### config.mk
export PLATFORM = ihp-sg13g2
export DESIGN_NAME = lc3_int_arbiter
export DESIGN_NICKNAME = d
export VERILOG_FILES = /design/src/rtl/lc3_int_arbiter.sv
export SDC_FILE = /design/constraint.sdc
export NUM_CORES = 1
export LEC_CHECK = 0
export ABC_AREA = 1
export BUFFER_PORTS_ARGS = -buffer_cell sg13g2_buf_1
export CORE_MARGIN = 20
export CORE_UTILIZATION = 40
export DETAILED_ROUTE_END_ITERATION = 10
export GPL_TIMING_DRIVEN = 0
export PLACE_DENSITY = 0.62
export SETUP_SLACK_MARGIN = 0.3
export SKIP_LAST_GASP = 1
export SLEW_MARGIN = 40
export SYNTH_ARGS = -nofsm -noshare
export SYNTH_HDL_FRONTEND = slang
export SYNTH_SLANG_ARGS = --single-unit
export TNS_END_PERCENT = 30
### constraint.sdc
create_clock -name clk -period 4.6 [get_ports clk]
set_input_delay 0.46 -clock clk [delete_from_list [all_inputs] [get_ports clk]]
set_output_delay 0.46 -clock clk [all_outputs]
set_load 0.03 [all_outputs]
### src/rtl/lc3_int_arbiter.sv
// ---------------------------------------------------------------------------
// lc3_int_arbiter
//
// Multi-channel interrupt arbiter for the LC-3 core. It replaces the single
// INT input of the control FSM with NUM_CH sources. Each source has its own
// priority, enable bit and trigger mode (rising-edge or level). The winning
// request must beat the current PSR priority. It is then presented to the
// control unit as INT/INTV/intPri and held until the FSM acknowledges it in
// state INT0.
//
// Ports:
//   clk      system clock
//   rst      synchronous, active-high reset
//   irqReq   raw request lines, one bit per source
//   cfgWE    configuration write strobe
//   cfgCh    channel index for the write (indices >= NUM_CH are ignored)
//   cfgPri   priority to write
//   cfgEn    enable bit to write
//   cfgEdge  trigger mode to write (1 = rising-edge, 0 = level)
//   curPri   current PSR[10:8]
//   intAck   one-cycle acknowledge from the control FSM (INT0)
//   INT      interrupt request to the control FSM
//   INTV     vector of the presented request
//   intPri   priority of the presented request (loaded into PSR on ack)
//   pending  current pending bits, for status/debug
// ---------------------------------------------------------------------------
module lc3_int_arbiter #(
  parameter int                NUM_CH   = 8,
  parameter int                PRI_W    = 3,
  parameter int                VEC_W    = 8,
  parameter logic [VEC_W-1:0]  VEC_BASE = 8'h80
) (
  input  logic                clk,
  input  logic                rst,
  input  logic [NUM_CH-1:0]   irqReq,
  input  logic                cfgWE,
  input  logic [3:0]          cfgCh,
  input  logic [PRI_W-1:0]    cfgPri,
  input  logic                cfgEn,
  input  logic                cfgEdge,
  input  logic [PRI_W-1:0]    curPri,
  input  logic                intAck,
  output logic                INT,
  output logic [VEC_W-1:0]    INTV,
  output logic [PRI_W-1:0]    intPri,
  output logic [NUM_CH-1:0]   pending
);

  typedef enum logic [1:0] {
    IDLE,
    REQ,
    HOLD
  } stateT;

  stateT              state;

  logic [PRI_W-1:0]   chPri [NUM_CH];
  logic [NUM_CH-1:0]  chEn;
  logic [NUM_CH-1:0]  chEdge;
  logic [NUM_CH-1:0]  pendReg;
  logic [NUM_CH-1:0]  irqPrev;
  logic [3:0]         latchIdx;

  logic [NUM_CH-1:0]  eligible;
  logic [NUM_CH-1:0]  ackClr;
  logic               anyElig;
  logic [3:0]         winIdx;
  logic [PRI_W-1:0]   winPri;

  assign pending = pendReg;

  // Arbitration. A channel is a candidate when it is pending, enabled and
  // strictly above the current PSR priority, so priority 0 can never win.
  // Scanning upward and replacing only on a strictly higher priority makes
  // the lowest index win a tie. ackClr marks the committed channel's pending
  // bit for clearing when the FSM acknowledges it, but only in edge mode;
  // a level source has to drop its line itself.
  always_comb begin
    eligible = '0;
    ackClr   = '0;
    anyElig  = 1'b0;
    winIdx   = '0;
    winPri   = '0;
    for (int i = 0; i < NUM_CH; i++) begin
      eligible[i] = pendReg[i] & chEn[i] & (chPri[i] > curPri);
      ackClr[i]   = (state == REQ) && intAck && (latchIdx == 4'(i)) && chEdge[i];
      if (eligible[i] && (!anyElig || (chPri[i] > winPri))) begin
        anyElig = 1'b1;
        winIdx  = 4'(i);
        winPri  = chPri[i];
      end
    end
  end

  // Per-channel configuration registers. A write to a channel index that
  // does not exist matches no channel and is dropped.
  always_ff @(posedge clk) begin
    if (rst) begin
      for (int i = 0; i < NUM_CH; i++) begin
        chPri[i] <= '0;
      end
      chEn   <= '0;
      chEdge <= '0;
    end else if (cfgWE) begin
      for (int i = 0; i < NUM_CH; i++) begin
        if (cfgCh == 4'(i)) begin
          chPri[i]  <= cfgPri;
          chEn[i]   <= cfgEn;
          chEdge[i] <= cfgEdge;
        end
      end
    end
  end

  // Pending bits. Edge channels latch a rising edge and clear on
  // acknowledge. The set term is ORed in after the clear, so an edge that
  // lands in the acknowledge cycle survives. Level channels follow the line.
  // Edges still latch while a channel is disabled; enable only masks
  // arbitration.
  always_ff @(posedge clk) begin
    if (rst) begin
      pendReg <= '0;
      irqPrev <= '0;
    end else begin
      irqPrev <= irqReq;
      for (int i = 0; i < NUM_CH; i++) begin
        if (chEdge[i]) begin
          pendReg[i] <= (pendReg[i] & ~ackClr[i]) | (irqReq[i] & ~irqPrev[i]);
        end else begin
          pendReg[i] <= irqReq[i];
        end
      end
    end
  end

  // Request FSM with registered outputs. Once a request is presented in REQ
  // it is committed and frozen. Nothing but the acknowledge (or reset)
  // releases it, even a higher-priority arrival. HOLD gives the PSR one cycle
  // to take the new priority before the next arbitration. INTV and intPri
  // keep their last values until the next request reloads them.
  always_ff @(posedge clk) begin
    if (rst) begin
      state    <= IDLE;
      INT      <= 1'b0;
      INTV     <= '0;
      intPri   <= '0;
      latchIdx <= '0;
    end else begin
      case (state)
        IDLE: begin
          INT <= 1'b0;
          if (anyElig) begin
            INT      <= 1'b1;
            INTV     <= VEC_BASE + VEC_W'(winIdx);
            intPri   <= winPri;
            latchIdx <= winIdx;
            state    <= REQ;
          end
        end
        REQ: begin
          if (intAck) begin
            INT   <= 1'b0;
            state <= HOLD;
          end
        end
        HOLD: begin
          INT   <= 1'b0;
          state <= IDLE;
        end
        default: begin
          INT   <= 1'b0;
          state <= IDLE;
        end
      endcase
    end
  end

endmodule

# Word-level counts from Yosys, hierarchy flattened
# Memories as Yosys holds them, arrays and structs flattened.
# Cells that the tools add are included.
# word_totals
reg_bits,50
ramBits,24
input_bits,24
output_inout_bits,20
elab_cells,251
mem_count,1
# classes
n_addsub,1
magnitude_cmp,15
eq_ne,17
n_mux,79
bitwise,64
n_reduce_logical,51
# memory_table
memory,depth,width,read_ports,rd_ports_with_merged_regs,write_ports,line,source
chPri,8,3,8,0,8,57,logic [PRI_W-1:0] chPri [NUM_CH];
# op_table
cell,n
1-bit 2-to-1 mux,53
3-bit 2-to-1 mux,16
3-bit greater-than comparator,15
1-bit bitwise AND,32
"4-bit by 3-bit == test with 1-bit output, second input constant",8
1-bit logical AND,24
4-bit 2-to-1 mux,6
2-bit AND reduction,10
"4-bit by 2-bit == test with 1-bit output, second input constant",4
1-bit inverter,16
1-bit bitwise OR,16
"8-bit by 4-bit adder with 8-bit output, first input constant",1
"4-bit by 1-bit == test with 1-bit output, second input constant",2
4-bit zero test,2
1-bit zero test,7
1-bit logical OR,7
2-bit 2-to-1 mux,2
"2-bit inequality test, second input constant",2
2-bit case mux with 2 select lines,1
"2-bit by 1-bit == test with 1-bit output, second input constant",1
2-bit zero test,1
1-bit case mux with 2 select lines,1

# Longest topological paths before layout
# Gate-level depths: netlist of run 1.
# An unclocked memory read counts as a cell.
# depth
word_depth,34
ltp_mapped,57

# Worst setup path after synthesis of run 1
# No wires, ideal clock.
# synth_timing
kind,input to register
from,input curPri[0]
to,register latchIdx[0]
setup_time_ns,0.121
arrival_ns,3.569
required_ns,4.479
slack_ns,0.910
stages,57
cell_sequence,buf_8 nor2_2 nand2_1 nand2_2 nand3_1 nor2b_1 nor2_1 nand2_1 nand2_2 nand2_2 nand2_1 nand2_2 nor2b_1 nor2_2 nand2_2 nand2_2 nand2_2 nand2_2 [21 not listed] nand2_2 nor2b_2 nor2_2 nand2_1 nand2_2 nand2_2 nand2_2 nand2_2 nor2b_1 nor2_1 nand2_1 nand2_2 nand2_2 nand3_1 nand2_2 nand2_2 nand2_1 nor2b_1
# synth_between
elab_chain_cells,32
word_cells_on_any_way,67
cone_classes,15 x order compare; 22 x mux; 8 x bitwise; 22 x reduce/logical
# synth_rtl
item,line,source
from (decl),41,"input logic [PRI_W-1:0] curPri,"
3-bit greater-than comparator,85,eligible[i] = pendReg[i] & chEn[i] & (chPri[i] > curPri);
1-bit bitwise AND,85,
3-bit 2-to-1 mux or 1-bit 2-to-1 mux (tied branches),87,if (eligible[i] && (!anyElig || (chPri[i] > winPri))) begin
3-bit greater-than comparator or 1-bit zero test (tied branches),87,
1-bit logical OR,87,
1-bit logical AND,87,
3-bit 2-to-1 mux or 1-bit 2-to-1 mux (tied branches),87,
3-bit greater-than comparator or 1-bit zero test (tied branches),87,
[16 not listed],n/a,
1-bit logical OR,87,
1-bit logical AND,87,
3-bit 2-to-1 mux or 1-bit 2-to-1 mux (tied branches),87,
3-bit greater-than comparator or 1-bit zero test (tied branches),87,
1-bit logical OR,87,
1-bit logical AND,87,
1-bit 2-to-1 mux,87,
2-bit AND reduction (no line),n/a,
to (signal assigned),156,latchIdx <= winIdx;
to (decl),62,logic [3:0] latchIdx;
# Several ways; a longest one is shown, not always the timed one.
# A chain may end at the register's enable or synchronous reset.

# Worst setup path after layout of run 1
# layout_timing
from,input curPri[2]
to,register latchIdx[1]
# The elaborated chain is that of the path after synthesis.

==> flow_metrics.py, run 1 <==
metrics = {
    "status": {
        "failed_checks": "fanout limit",
        "outcome": "finished, violations left",
    },
    "setup_path": {
        "terminus_of_the_critical_flop_to_flop_path": "latchIdx[1]",
        "cell_class_contributing_the_biggest_share_of_worst_path_delay": "simple AND/OR/NAND/NOR gates",
        "rr_startpoint": "chPri[0][1]",
        "crit_required_ns": 4.81,
        "cp_max_delay_cell": "sg13g2_nand3_1",
        "worst-r2r-setup-slack_ns": 0.68,
        "nature_of_the_critical_path_endpoint": "flop",
        "crit_type": "in2reg",
        "crit_path_depth": 57,
        "worst-endpoint-arrival_ns": 4.17,
        "critical_path_peak_fanout": 8,
        "crit_start": "curPri[2]",
        "cp_common_cell": "sg13g2_nand2_2",
        "timing.critical_path.buf_inv": 7,
        "crit_end": "latchIdx[1]",
        "rr_worst_depth": 56,
        "crit_path_start_kind": "input port",
        "critPathMaxStageDelay_ns": 0.13,
    },
    "sta": {
        "final_min_period_over_clock_period": 0.862,
        "timing.final.crit_period_ns": 3.97,
        "worst_pin_slew_ns": 0.246,
        "hold_slack_ns": 0.286,
        "setup_repair_after_global_routing_missed_its_margin": "false",
        "drv_fanout": 1,
        "setup_violations": 0,
        "final_hold_viol_count": 0,
        "slew-limit-headroom": 0.902,
        "maxSlewViolCount": 0,
        "clock.fmax_mhz": 252,
        "final.setup.tns_ns": 0,
        "fin_worst_skew_ns": 0.00275,
        "final.setup.worst_slack_ns": 0.634,
    },
    "floorplanning": {
        "start_util": 0.418,
        "n_tap_cell": 0,
        "die_height_um": 174,
        "dieArea_sq_mm": 0.0301,
        "placement_rows": 34,
        "chipWidth_um": 174,
        "core-area_sq_mm": 0.0171,
        "ioPinCount": 44,
    },
    "pwr": {
        "peakVddDrop_v": 0.00268,
        "power_density_mw_per_mm2": 150,
        "leakagePower_nw": 549,
        "finalPower_mw": 1.30,
    },
    "cts": {
        "cts_hold_buffers": 0,
        "clock_tree.htree_level_count": 4,
        "tritoncts": "done",
        "cts_root_buffer": "sg13g2_buf_4",
        "clk_latency_ns": 0.33,
        "clock_tree.buffer_depth": 2,
        "clock_transition_at_the_registers_of_the_reported_paths_ns": 0.03,
        "cts_buffers": 17,
        "cts_num_sinks": 66,
    },
    "logic_synthesis": {
        "synthTopCellsByArea": "sg13g2_dfrbpq_1, sg13g2_nand2_1, sg13g2_nand3_1, sg13g2_o21ai_1, sg13g2_nand2_2",
        "post_synth_inst_count": 527,
        "syn-mean-instance-area_sq_um": 13.5,
        "synthesis.yosys.warnings": 1,
        "synth_top_area_cell": "sg13g2_dfrbpq_1",
        "synth.cell_area_sq_mm": 0.00714,
        "synth.ff_latch_count": 66,
        "synth-main-ff-cell": "sg13g2_dfrbpq_1",
        "synth_largest_type_area_fraction": 0.453,
        "count_leader_synth": "sg13g2_nand2_1",
        "portion_of_the_post_synthesis_area_used_by_sequential_elements": 0.453,
        "synthTopCellsByCount": "sg13g2_nand2_1, sg13g2_dfrbpq_1, sg13g2_nand3_1",
        "library_cells_used_by_synthesis": 25,
    },
    "routing": {
        "route.detailed.wl_per_inst_um": 21.3,
        "vias": 3710,
        "drtPass1Iterations": 4,
        "vias_per_cell": 5.34,
        "dr.first_iter.drc_count": 180,
        "final_antenna_net_count": 0,
        "drc_errors": 0,
        "totalWireLength_mm": 14.8,
    },
    "grt": {
        "track_usage": 0.0671,
        "overflow": 0,
        "first_global_vias": 3703,
        "antenna_violations_before_repair": 0,
        "wire_length_of_the_first_global_routing_pass_mm": 23.1,
        "grt_max_degree": 17,
    },
    "finish": {
        "insertedDiodeCount": 0,
        "share_of_final_layout_standard_cells_stronger_than_drive_strength_1": 0.135,
        "synth_to_layout_area_growth_pct": 21.5,
        "finalNetCount": 707,
    },
    "placement": {
        "numPortBuffers": 34,
        "gpl.final_weighted_congestion": 0.490,
        "detailedPlacementHpwl_mm": 11.9,
        "pre_cts_slack_ns": 0.117,
    },
    "hold_path": {
        "worstHoldPathType": "reg2reg",
    },
    "job": {
        "maxCapViolCount": 0,
    },
}
layer usage:
layer   vias up  part of all wire  track usage  routed length (um)
Metal5        -                 0            0                   0
Metal4        0             0.021            0                 305
Metal3       45              0.41       0.0996                6040
Metal2     1628              0.57        0.178                8440
Metal1     2037                 -            -                   -
state kept, by name, summed over array words and instances (netlist names):
register and count:
INTV 2, pending 8, chEn 8, chPri 24, chEdge 8, irqPrev 8, state 2, intPri 3
latchIdx 2, INT 1
how the worst min path moves through the flow:
stage               from    endpoint  slack (ns)  depth (start not counted)
2_1_floorplan    chEn[0]     chEn[0]        0.27                          2
3_3_place_gp     chEn[2]     chEn[2]        0.28                          2
3_5_place_dp     chEn[6]     chEn[6]        0.28                          2
4_1_cts        irqReq[7]  irqPrev[7]        0.28                          2
5_1_grt        irqReq[6]  irqPrev[6]        0.26                          2
6_report         chEn[6]     chEn[6]        0.29                          2
kinds of logic after synthesis:
kind of cell | count (synthesis) | share of synthesized area
AOI/OAI and AO/OA | 106 | 0.142
buffers and inverters | 83 | 0.0763
DFF | 66 | 0.453
other | 2 | 0.00203
and+or+nand+nor | 270 | 0.326
area by class of cell:
class,count,area (sq um)
buffer,27,234
tie,70,508
clock buffer,17,392
sequential,66,3240
fill,1062,8420
inverter,56,310
timing repair buffer,69,510
multi-input combinational,376,3400
clock inverter,14,76.2
placed cells by master (no fill, tap or decap), types with 18 or more instances in the layout:
cell | netlist | final
sg13g2_buf_1 | 22 | 89
sg13g2_nand2_1 | 89 | 81
sg13g2_inv_1 | 53 | 67
sg13g2_tiehi | 1 | 66
sg13g2_dfrbpq_1 | 66 | 63
sg13g2_nand3_1 | 58 | 58
sg13g2_o21ai_1 | 55 | 55
sg13g2_nand2_2 | 40 | 48
sg13g2_a21oi_1 | 35 | 34
sg13g2_nor2_1 | 36 | 31
sg13g2_nor2b_1 | 22 | 20
sg13g2_buf_8 | 2 | 18
what timing repair did:
item	CTS	global route
resized for setup	0	22
setup buffers	0	25
endpoints found under the setup margin	0	9
where the power goes:
group	total [mW]	internal [mW]	switching, mW
Clock	0.440	0.271	0.169
Combinational	0.0607	0.0182	0.0424
Sequential	0.797	0.791	0.00595
tightest hold or removal path, cell delays in order, from the launching register on:
cell             delay [ns]
sg13g2_dfrbpq_1        0.18
sg13g2_inv_1           0.03
sg13g2_a21oi_1         0.05
stage by stage:
| step | utilization | area, sq um | instances |
|---|---|---|---|
| after floorplan | - | 7630 | 595 |
| after global placement | 0.461 | 7880 | 629 |
| after detailed placement | 0.465 | 7950 | 639 |
| after CTS | 0.493 | 8420 | 670 |
| after global routing | 0.508 | 8670 | 695 |
| final | 0.508 | 8670 | 695 |
Power figures use the tool's default switching activity.
==> run 2, diff against run 1 <==
- BUFFER_PORTS_ARGS: -buffer_cell sg13g2_buf_1 -> -buffer_cell sg13g2_buf_2
==> flow_metrics.py, run 2 (synthesis gave the netlist of run 1 again) <==
metrics = {
    "grt": {
        "use_metal4": 0,
        "grt_max_degree": 17,
        "globalRoute.busiestLayer": "Metal2",
        "track_usage": 0.0671,
        "global_route.usage.metal3": 0.0995,
        "antenna_violations_before_repair": 0,
        "metal2_usage": 0.178,
        "overflow": 0,
        "wire_length_of_the_first_global_routing_pass_mm": 23.1,
        "first_global_vias": 3660,
    },
    "setup_path": {
        "rr_startpoint": "chPri[0][2]",
        "worst-endpoint-arrival_ns": 4.16,
        "critPathMaxStageDelay_ns": 0.14,
        "crit_path_start_kind": "input port",
        "critical_path_peak_fanout": 8,
        "cp_common_cell": "sg13g2_nand2_2",
        "terminus_of_the_critical_flop_to_flop_path": "INTV[7]",
        "crit_type": "in2reg",
        "worst-r2r-setup-slack_ns": 0.69,
        "rr_worst_depth": 58,
        "nature_of_the_critical_path_endpoint": "flop",
        "crit_required_ns": 4.81,
        "cp_max_delay_cell": "sg13g2_nand3_1",
    },
    "floorplanning": {
        "n_tap_cell": 0,
        "chipWidth_um": 174,
        "ioPinCount": 44,
        "placement_rows": 34,
        "dieArea_sq_mm": 0.0301,
        "core-area_sq_mm": 0.0171,
        "die_height_um": 174,
        "start_util": 0.418,
    },
    "routing": {
        "dr.first_iter.drc_count": 163,
        "vias_per_cell": 5.40,
        "vias": 3691,
        "totalWireLength_mm": 14.8,
        "drc_errors": 0,
        "final_antenna_net_count": 0,
        "route.detailed.wl_per_inst_um": 21.6,
        "drtPass1Iterations": 4,
    },
    "finish": {
        "multiInputGateArea_sq_mm": 0.00338,
        "insertedDiodeCount": 0,
        "register_area_sq_mm": 0.00324,
        "largest_register": "chPri",
        "share_of_final_layout_standard_cells_stronger_than_drive_strength_1": 0.174,
        "max_reg_flops": 24,
        "final_util": 0.505,
        "finalNetCount": 696,
        "layout.cells.non_filler": 684,
        "filler_cell_count": 1050,
        "layout.cells.most_common": "sg13g2_nand2_1",
        "mostFrequentLayoutCells": "sg13g2_nand2_1, sg13g2_inv_1, sg13g2_tiehi, sg13g2_dfrbpq_1, sg13g2_nand3_1",
        "synth_to_layout_area_growth_pct": 20.9,
    },
    "cts": {
        "cts_num_sinks": 66,
        "cts_hold_buffers": 0,
        "clock_tree.buffer_depth": 2,
        "clk_latency_ns": 0.33,
        "cts_root_buffer": "sg13g2_buf_4",
        "tritoncts": "done",
        "cts_buffers": 17,
        "clock_tree.htree_level_count": 4,
        "clock_transition_at_the_registers_of_the_reported_paths_ns": 0.03,
    },
    "sta": {
        "hold_slack_ns": 0.284,
        "setup_violations": 0,
        "timing.final.crit_period_ns": 3.95,
        "fin_worst_skew_ns": 0.00239,
        "final.setup.worst_slack_ns": 0.648,
        "final.setup.tns_ns": 0,
        "final_min_period_over_clock_period": 0.859,
        "drv_fanout": 1,
        "slew-limit-headroom": 0.904,
        "final_hold_viol_count": 0,
        "setup_repair_after_global_routing_missed_its_margin": "false",
        "clock.fmax_mhz": 253,
        "worst_pin_slew_ns": 0.240,
        "maxSlewViolCount": 0,
    },
    "placement": {
        "gpl.final_weighted_congestion": 0.490,
        "pre_cts_slack_ns": 0.135,
        "detailedPlacementHpwl_mm": 11.9,
        "numPortBuffers": 34,
        "dpl.cell_count": 639,
    },
    "hold_path": {
        "timing.hold.worst_path_depth": 2,
        "hold_path_end": "irqPrev[7]",
        "worstHoldPathType": "in2reg",
        "worst_min_delay_path_startpoint": "irqReq[7]",
    },
    "pwr": {
        "power_density_mw_per_mm2": 151,
        "leakagePower_nw": 554,
        "peakVddDrop_v": 0.00200,
    },
    "status": {
        "outcome": "finished, violations left",
        "failed_checks": "fanout limit",
    },
    "job": {
        "maxCapViolCount": 0,
    },
}
==> run 2: per-stage QoR <==
| stage | total power, mW | instance area, sq um |
|---|---|---|
| after floorplan | 0.842 | 7630 |
| after global placement | 0.863 | 7940 |
| after detailed placement | 0.866 | 8010 |
| after CTS | 1.31 | 8480 |
| after global routing | 1.35 | 8630 |
| final | 1.30 | 8630 |
==> run 2: final cells by class <==
cell class / instances / area share
buffer: 27 / 0.0271
clock buffer: 17 / 0.0454
clock inverter: 14 / 0.00883
inverter: 56 / 0.0360
multi-input combinational: 376 / 0.392
sequential: 66 / 0.375
tie: 70 / 0.0589
timing repair buffer: 58 / 0.0568
==> run 2: where the power goes <==
group          switching [mW]  internal [mW]
logic                  0.0420         0.0204
clock network           0.173          0.271
registers             0.00603          0.791
total                   0.221           1.08
==> run 2: how the worst max path moves through the flow <==
stage	startpoint	cells after the start	slack, ns	end
global route	curPri[2]	57	0.21	intPri[0]
detailed placement	curPri[2]	57	0.14	latchIdx[1]
global placement	curPri[2]	52	0.46	latchIdx[1]
CTS	curPri[2]	57	0.47	latchIdx[1]
floorplan	curPri[0]	57	0.91	latchIdx[0]
finish	curPri[2]	59	0.65	INTV[7]
==> run 2: timing repair <==
| item | 4_1_cts | 5_1_grt |
|---|---|---|
| resized for setup | 0 | 13 |
| setup buffers | 0 | 14 |
| hold endpoints to repair | 0 | 0 |
| endpoints found under the setup margin | 0 | 9 |
==> run 2: layer usage <==
metal,up-vias,routed length (um)
Metal1,2009,-
Metal4,0,424
Metal3,67,6020
Metal2,1615,8320
Metal5,-,0
==> run 2: critical path, delay by kind of cell <==
kind | cells | cell delay [ns]
buffers and inverters | 4 | 0.29
AOI/OAI and AO/OA | 1 | 0.05
and+or+nand+nor | 54 | 3.37
==> run 3, diff against run 2 <==
- ABC_AREA: 1 -> unset
- PLACE_DENSITY: 0.62 -> 0.63
- REMOVE_ABC_BUFFERS: unset -> 1
- clock period: 4.6 -> 3.55 ns (I/O delays scaled with it)
==> flow_metrics.py, run 3 <==
metrics = {
    "setup_path": {
        "critical_path_peak_fanout": 6,
        "cp_max_delay_cell": "sg13g2_nor4_2",
        "critPathMaxStageDelay_ns": 0.21,
        "rr_worst_depth": 22,
        "worst-endpoint-arrival_ns": 3.41,
        "cp_common_cell": "sg13g2_buf_2",
        "crit_required_ns": 3.71,
        "terminus_of_the_critical_flop_to_flop_path": "latchIdx[1]",
        "worst-r2r-setup-slack_ns": 0.32,
        "nature_of_the_critical_path_endpoint": "flop",
        "rr_startpoint": "chPri[0][0]",
        "crit_type": "in2reg",
        "crit_path_start_kind": "input port",
    },
    "grt": {
        "antenna_violations_before_repair": 0,
        "first_global_vias": 4458,
        "overflow": 0,
        "track_usage": 0.0710,
        "wire_length_of_the_first_global_routing_pass_mm": 28.2,
        "grt_max_degree": 17,
    },
    "logic_synthesis": {
        "library_cells_used_by_synthesis": 43,
        "syn-mean-instance-area_sq_um": 14.4,
        "portion_of_the_post_synthesis_area_used_by_sequential_elements": 0.378,
        "synthesis.yosys.warnings": 1,
        "synthTopCellsByCount": "sg13g2_nand2_1, sg13g2_dfrbpq_1, sg13g2_o21ai_1",
        "synth.ff_latch_count": 66,
        "post_synth_inst_count": 596,
        "synth_largest_type_area_fraction": 0.378,
        "count_leader_synth": "sg13g2_nand2_1",
        "synthTopCellsByArea": "sg13g2_dfrbpq_1, sg13g2_o21ai_1, sg13g2_nand2_1, sg13g2_a21oi_1, sg13g2_mux2_1",
        "synth-main-ff-cell": "sg13g2_dfrbpq_1",
        "synth_top_area_cell": "sg13g2_dfrbpq_1",
        "synth.cell_area_sq_mm": 0.00855,
    },
    "sta": {
        "setup_violations": 0,
        "final_min_period_over_clock_period": 0.916,
        "slew-limit-headroom": 0.825,
        "maxSlewViolCount": 0,
        "clock.fmax_mhz": 308,
        "drv_fanout": 1,
        "final_hold_viol_count": 0,
        "fin_worst_skew_ns": 0.00491,
        "final.setup.tns_ns": 0,
        "setup_repair_after_global_routing_missed_its_margin": "true",
        "worst_pin_slew_ns": 0.440,
        "timing.final.crit_period_ns": 3.25,
    },
    "floorplanning": {
        "n_tap_cell": 0,
        "die_height_um": 186,
        "core-area_sq_mm": 0.0204,
        "placement_rows": 37,
        "start_util": 0.419,
        "dieArea_sq_mm": 0.0347,
        "chipWidth_um": 186,
        "ioPinCount": 44,
    },
    "hold_path": {
        "worst_min_delay_path_startpoint": "irqReq[5]",
        "worstHoldPathType": "in2reg",
        "hold_path_end": "irqPrev[5]",
        "timing.hold.worst_path_depth": 2,
    },
    "routing": {
        "vias": 4571,
        "dr_wl_metal4_um": 549,
        "drc_errors": 0,
        "totalWireLength_mm": 18.7,
        "route.detailed.wl_per_inst_um": 24.7,
        "drtPass1Iterations": 4,
        "dr.first_iter.drc_count": 204,
        "vias_per_cell": 6.05,
        "final_antenna_net_count": 0,
        "wl_metal2_mm": 10.1,
        "metal3RoutedLength_mm": 8.00,
    },
    "finish": {
        "mostFrequentLayoutCells": "sg13g2_nand2_1, sg13g2_tiehi, sg13g2_o21ai_1, sg13g2_dfrbpq_1, sg13g2_buf_1",
        "synth_to_layout_area_growth_pct": 19.3,
        "share_of_final_layout_standard_cells_stronger_than_drive_strength_1": 0.159,
        "filler_cell_count": 1213,
        "insertedDiodeCount": 0,
        "largest_register": "chPri",
        "layout.cells.most_common": "sg13g2_nand2_1",
        "max_reg_flops": 24,
        "finalNetCount": 767,
        "final_util": 0.500,
    },
    "cts": {
        "clock_tree.htree_level_count": 4,
        "clk_latency_ns": 0.29,
        "clock_transition_at_the_registers_of_the_reported_paths_ns": 0.03,
        "clock_tree.buffer_depth": 2,
        "cts_num_sinks": 66,
        "cts_root_buffer": "sg13g2_buf_8",
        "cts_hold_buffers": 0,
        "cts_buffers": 17,
        "tritoncts": "done",
    },
    "pwr": {
        "power_density_mw_per_mm2": 204,
        "leakagePower_nw": 690,
        "peakVddDrop_v": 0.00656,
    },
    "status": {
        "failed_checks": "fanout limit",
        "outcome": "finished, violations left",
    },
    "job": {
        "maxCapViolCount": 0,
    },
    "placement": {
        "numPortBuffers": 39,
        "detailedPlacementHpwl_mm": 13.9,
        "gpl.final_weighted_congestion": 0.495,
    },
}
-- run 3: area by class of cell --
type | count | area (sq um) | area share
Multi-Input combinational cell | 447 | 4550 | 0.445
Clock buffer | 17 | 749 | 0.0734
Clock inverter | 14 | 76.2 | 0.00746
Tie cell | 70 | 508 | 0.0498
Inverter | 33 | 189 | 0.0185
Timing Repair Buffer | 108 | 900 | 0.0881
Sequential cell | 66 | 3240 | 0.317
-- run 3: worst max-delay path, delay by kind of cell --
family                 cells  cell delay (ns)
AOI/OAI and AO/OA          7             0.82
buffers and inverters     10             1.08
muxes                      1             0.19
and+or+nand+nor            7             0.98
-- run 3: repair_timing --
item | 4_1_cts | 5_1_grt
endpoints found under the setup margin | 5 | 5
setup buffers | 17 | 34
pin swaps | 9 | 22
resized for setup | 2 | 22
gates cloned | 0 | 0
-- run 3: per-stage QoR --
step | hold WS (ns) | total power [mW] | instances | setup slack, ns | area (sq um)
after floorplan | 0.276 | 1.08 | 616 | -0.000570 | 8430
after global placement | 0.280 | 1.11 | 655 | -0.882 | 8780
after detailed placement | 0.289 | 1.12 | 673 | -0.854 | 8910
after CTS | 0.210 | 2.09 | 721 | 0.307 | 9870
after global routing | 0.201 | 2.14 | 755 | 0.103 | 10200
final | 0.229 | 2.08 | 755 | 0.298 | 10200
-- run 3: logic make-up after synthesis --
family                 count (synthesis)  synth area share
other                                  2           0.00170
buffers and inverters                 81            0.0946
multiplexers                          27            0.0588
flip-flops                            66             0.378
AO/OA/AOI/OAI                        144             0.172
AND/OR/NAND/NOR                      276             0.295
-- run 3: power by group --
group          switching [mW]  internal (mW)
Combinational          0.0578         0.0297
Sequential            0.00780           1.02
Clock                   0.279          0.685
-- run 3: worst max-delay path by stage --
stage	startpoint	to	slack, ns	cells past startpoint
2_1_floorplan	curPri[2]	intPri[0]	-0.0006	16
3_3_place_gp	curPri[2]	latchIdx[1]	-0.88	17
3_5_place_dp	curPri[2]	latchIdx[0]	-0.85	19
4_1_cts	curPri[2]	latchIdx[0]	0.31	22
5_1_grt	chPri[0][0]	latchIdx[0]	0.10	22
6_report	curPri[2]	latchIdx[1]	0.30	25
-- run 3: routing by layer --
metal / global-route usage / up-vias / share of wire
Metal2: 0.180 / 2111 / 0.54
Metal1: - / 2341 / -
Metal4: 0 / 0 / 0.029
Metal5: 0 / - / 0
Metal3: 0.112 / 119 / 0.43
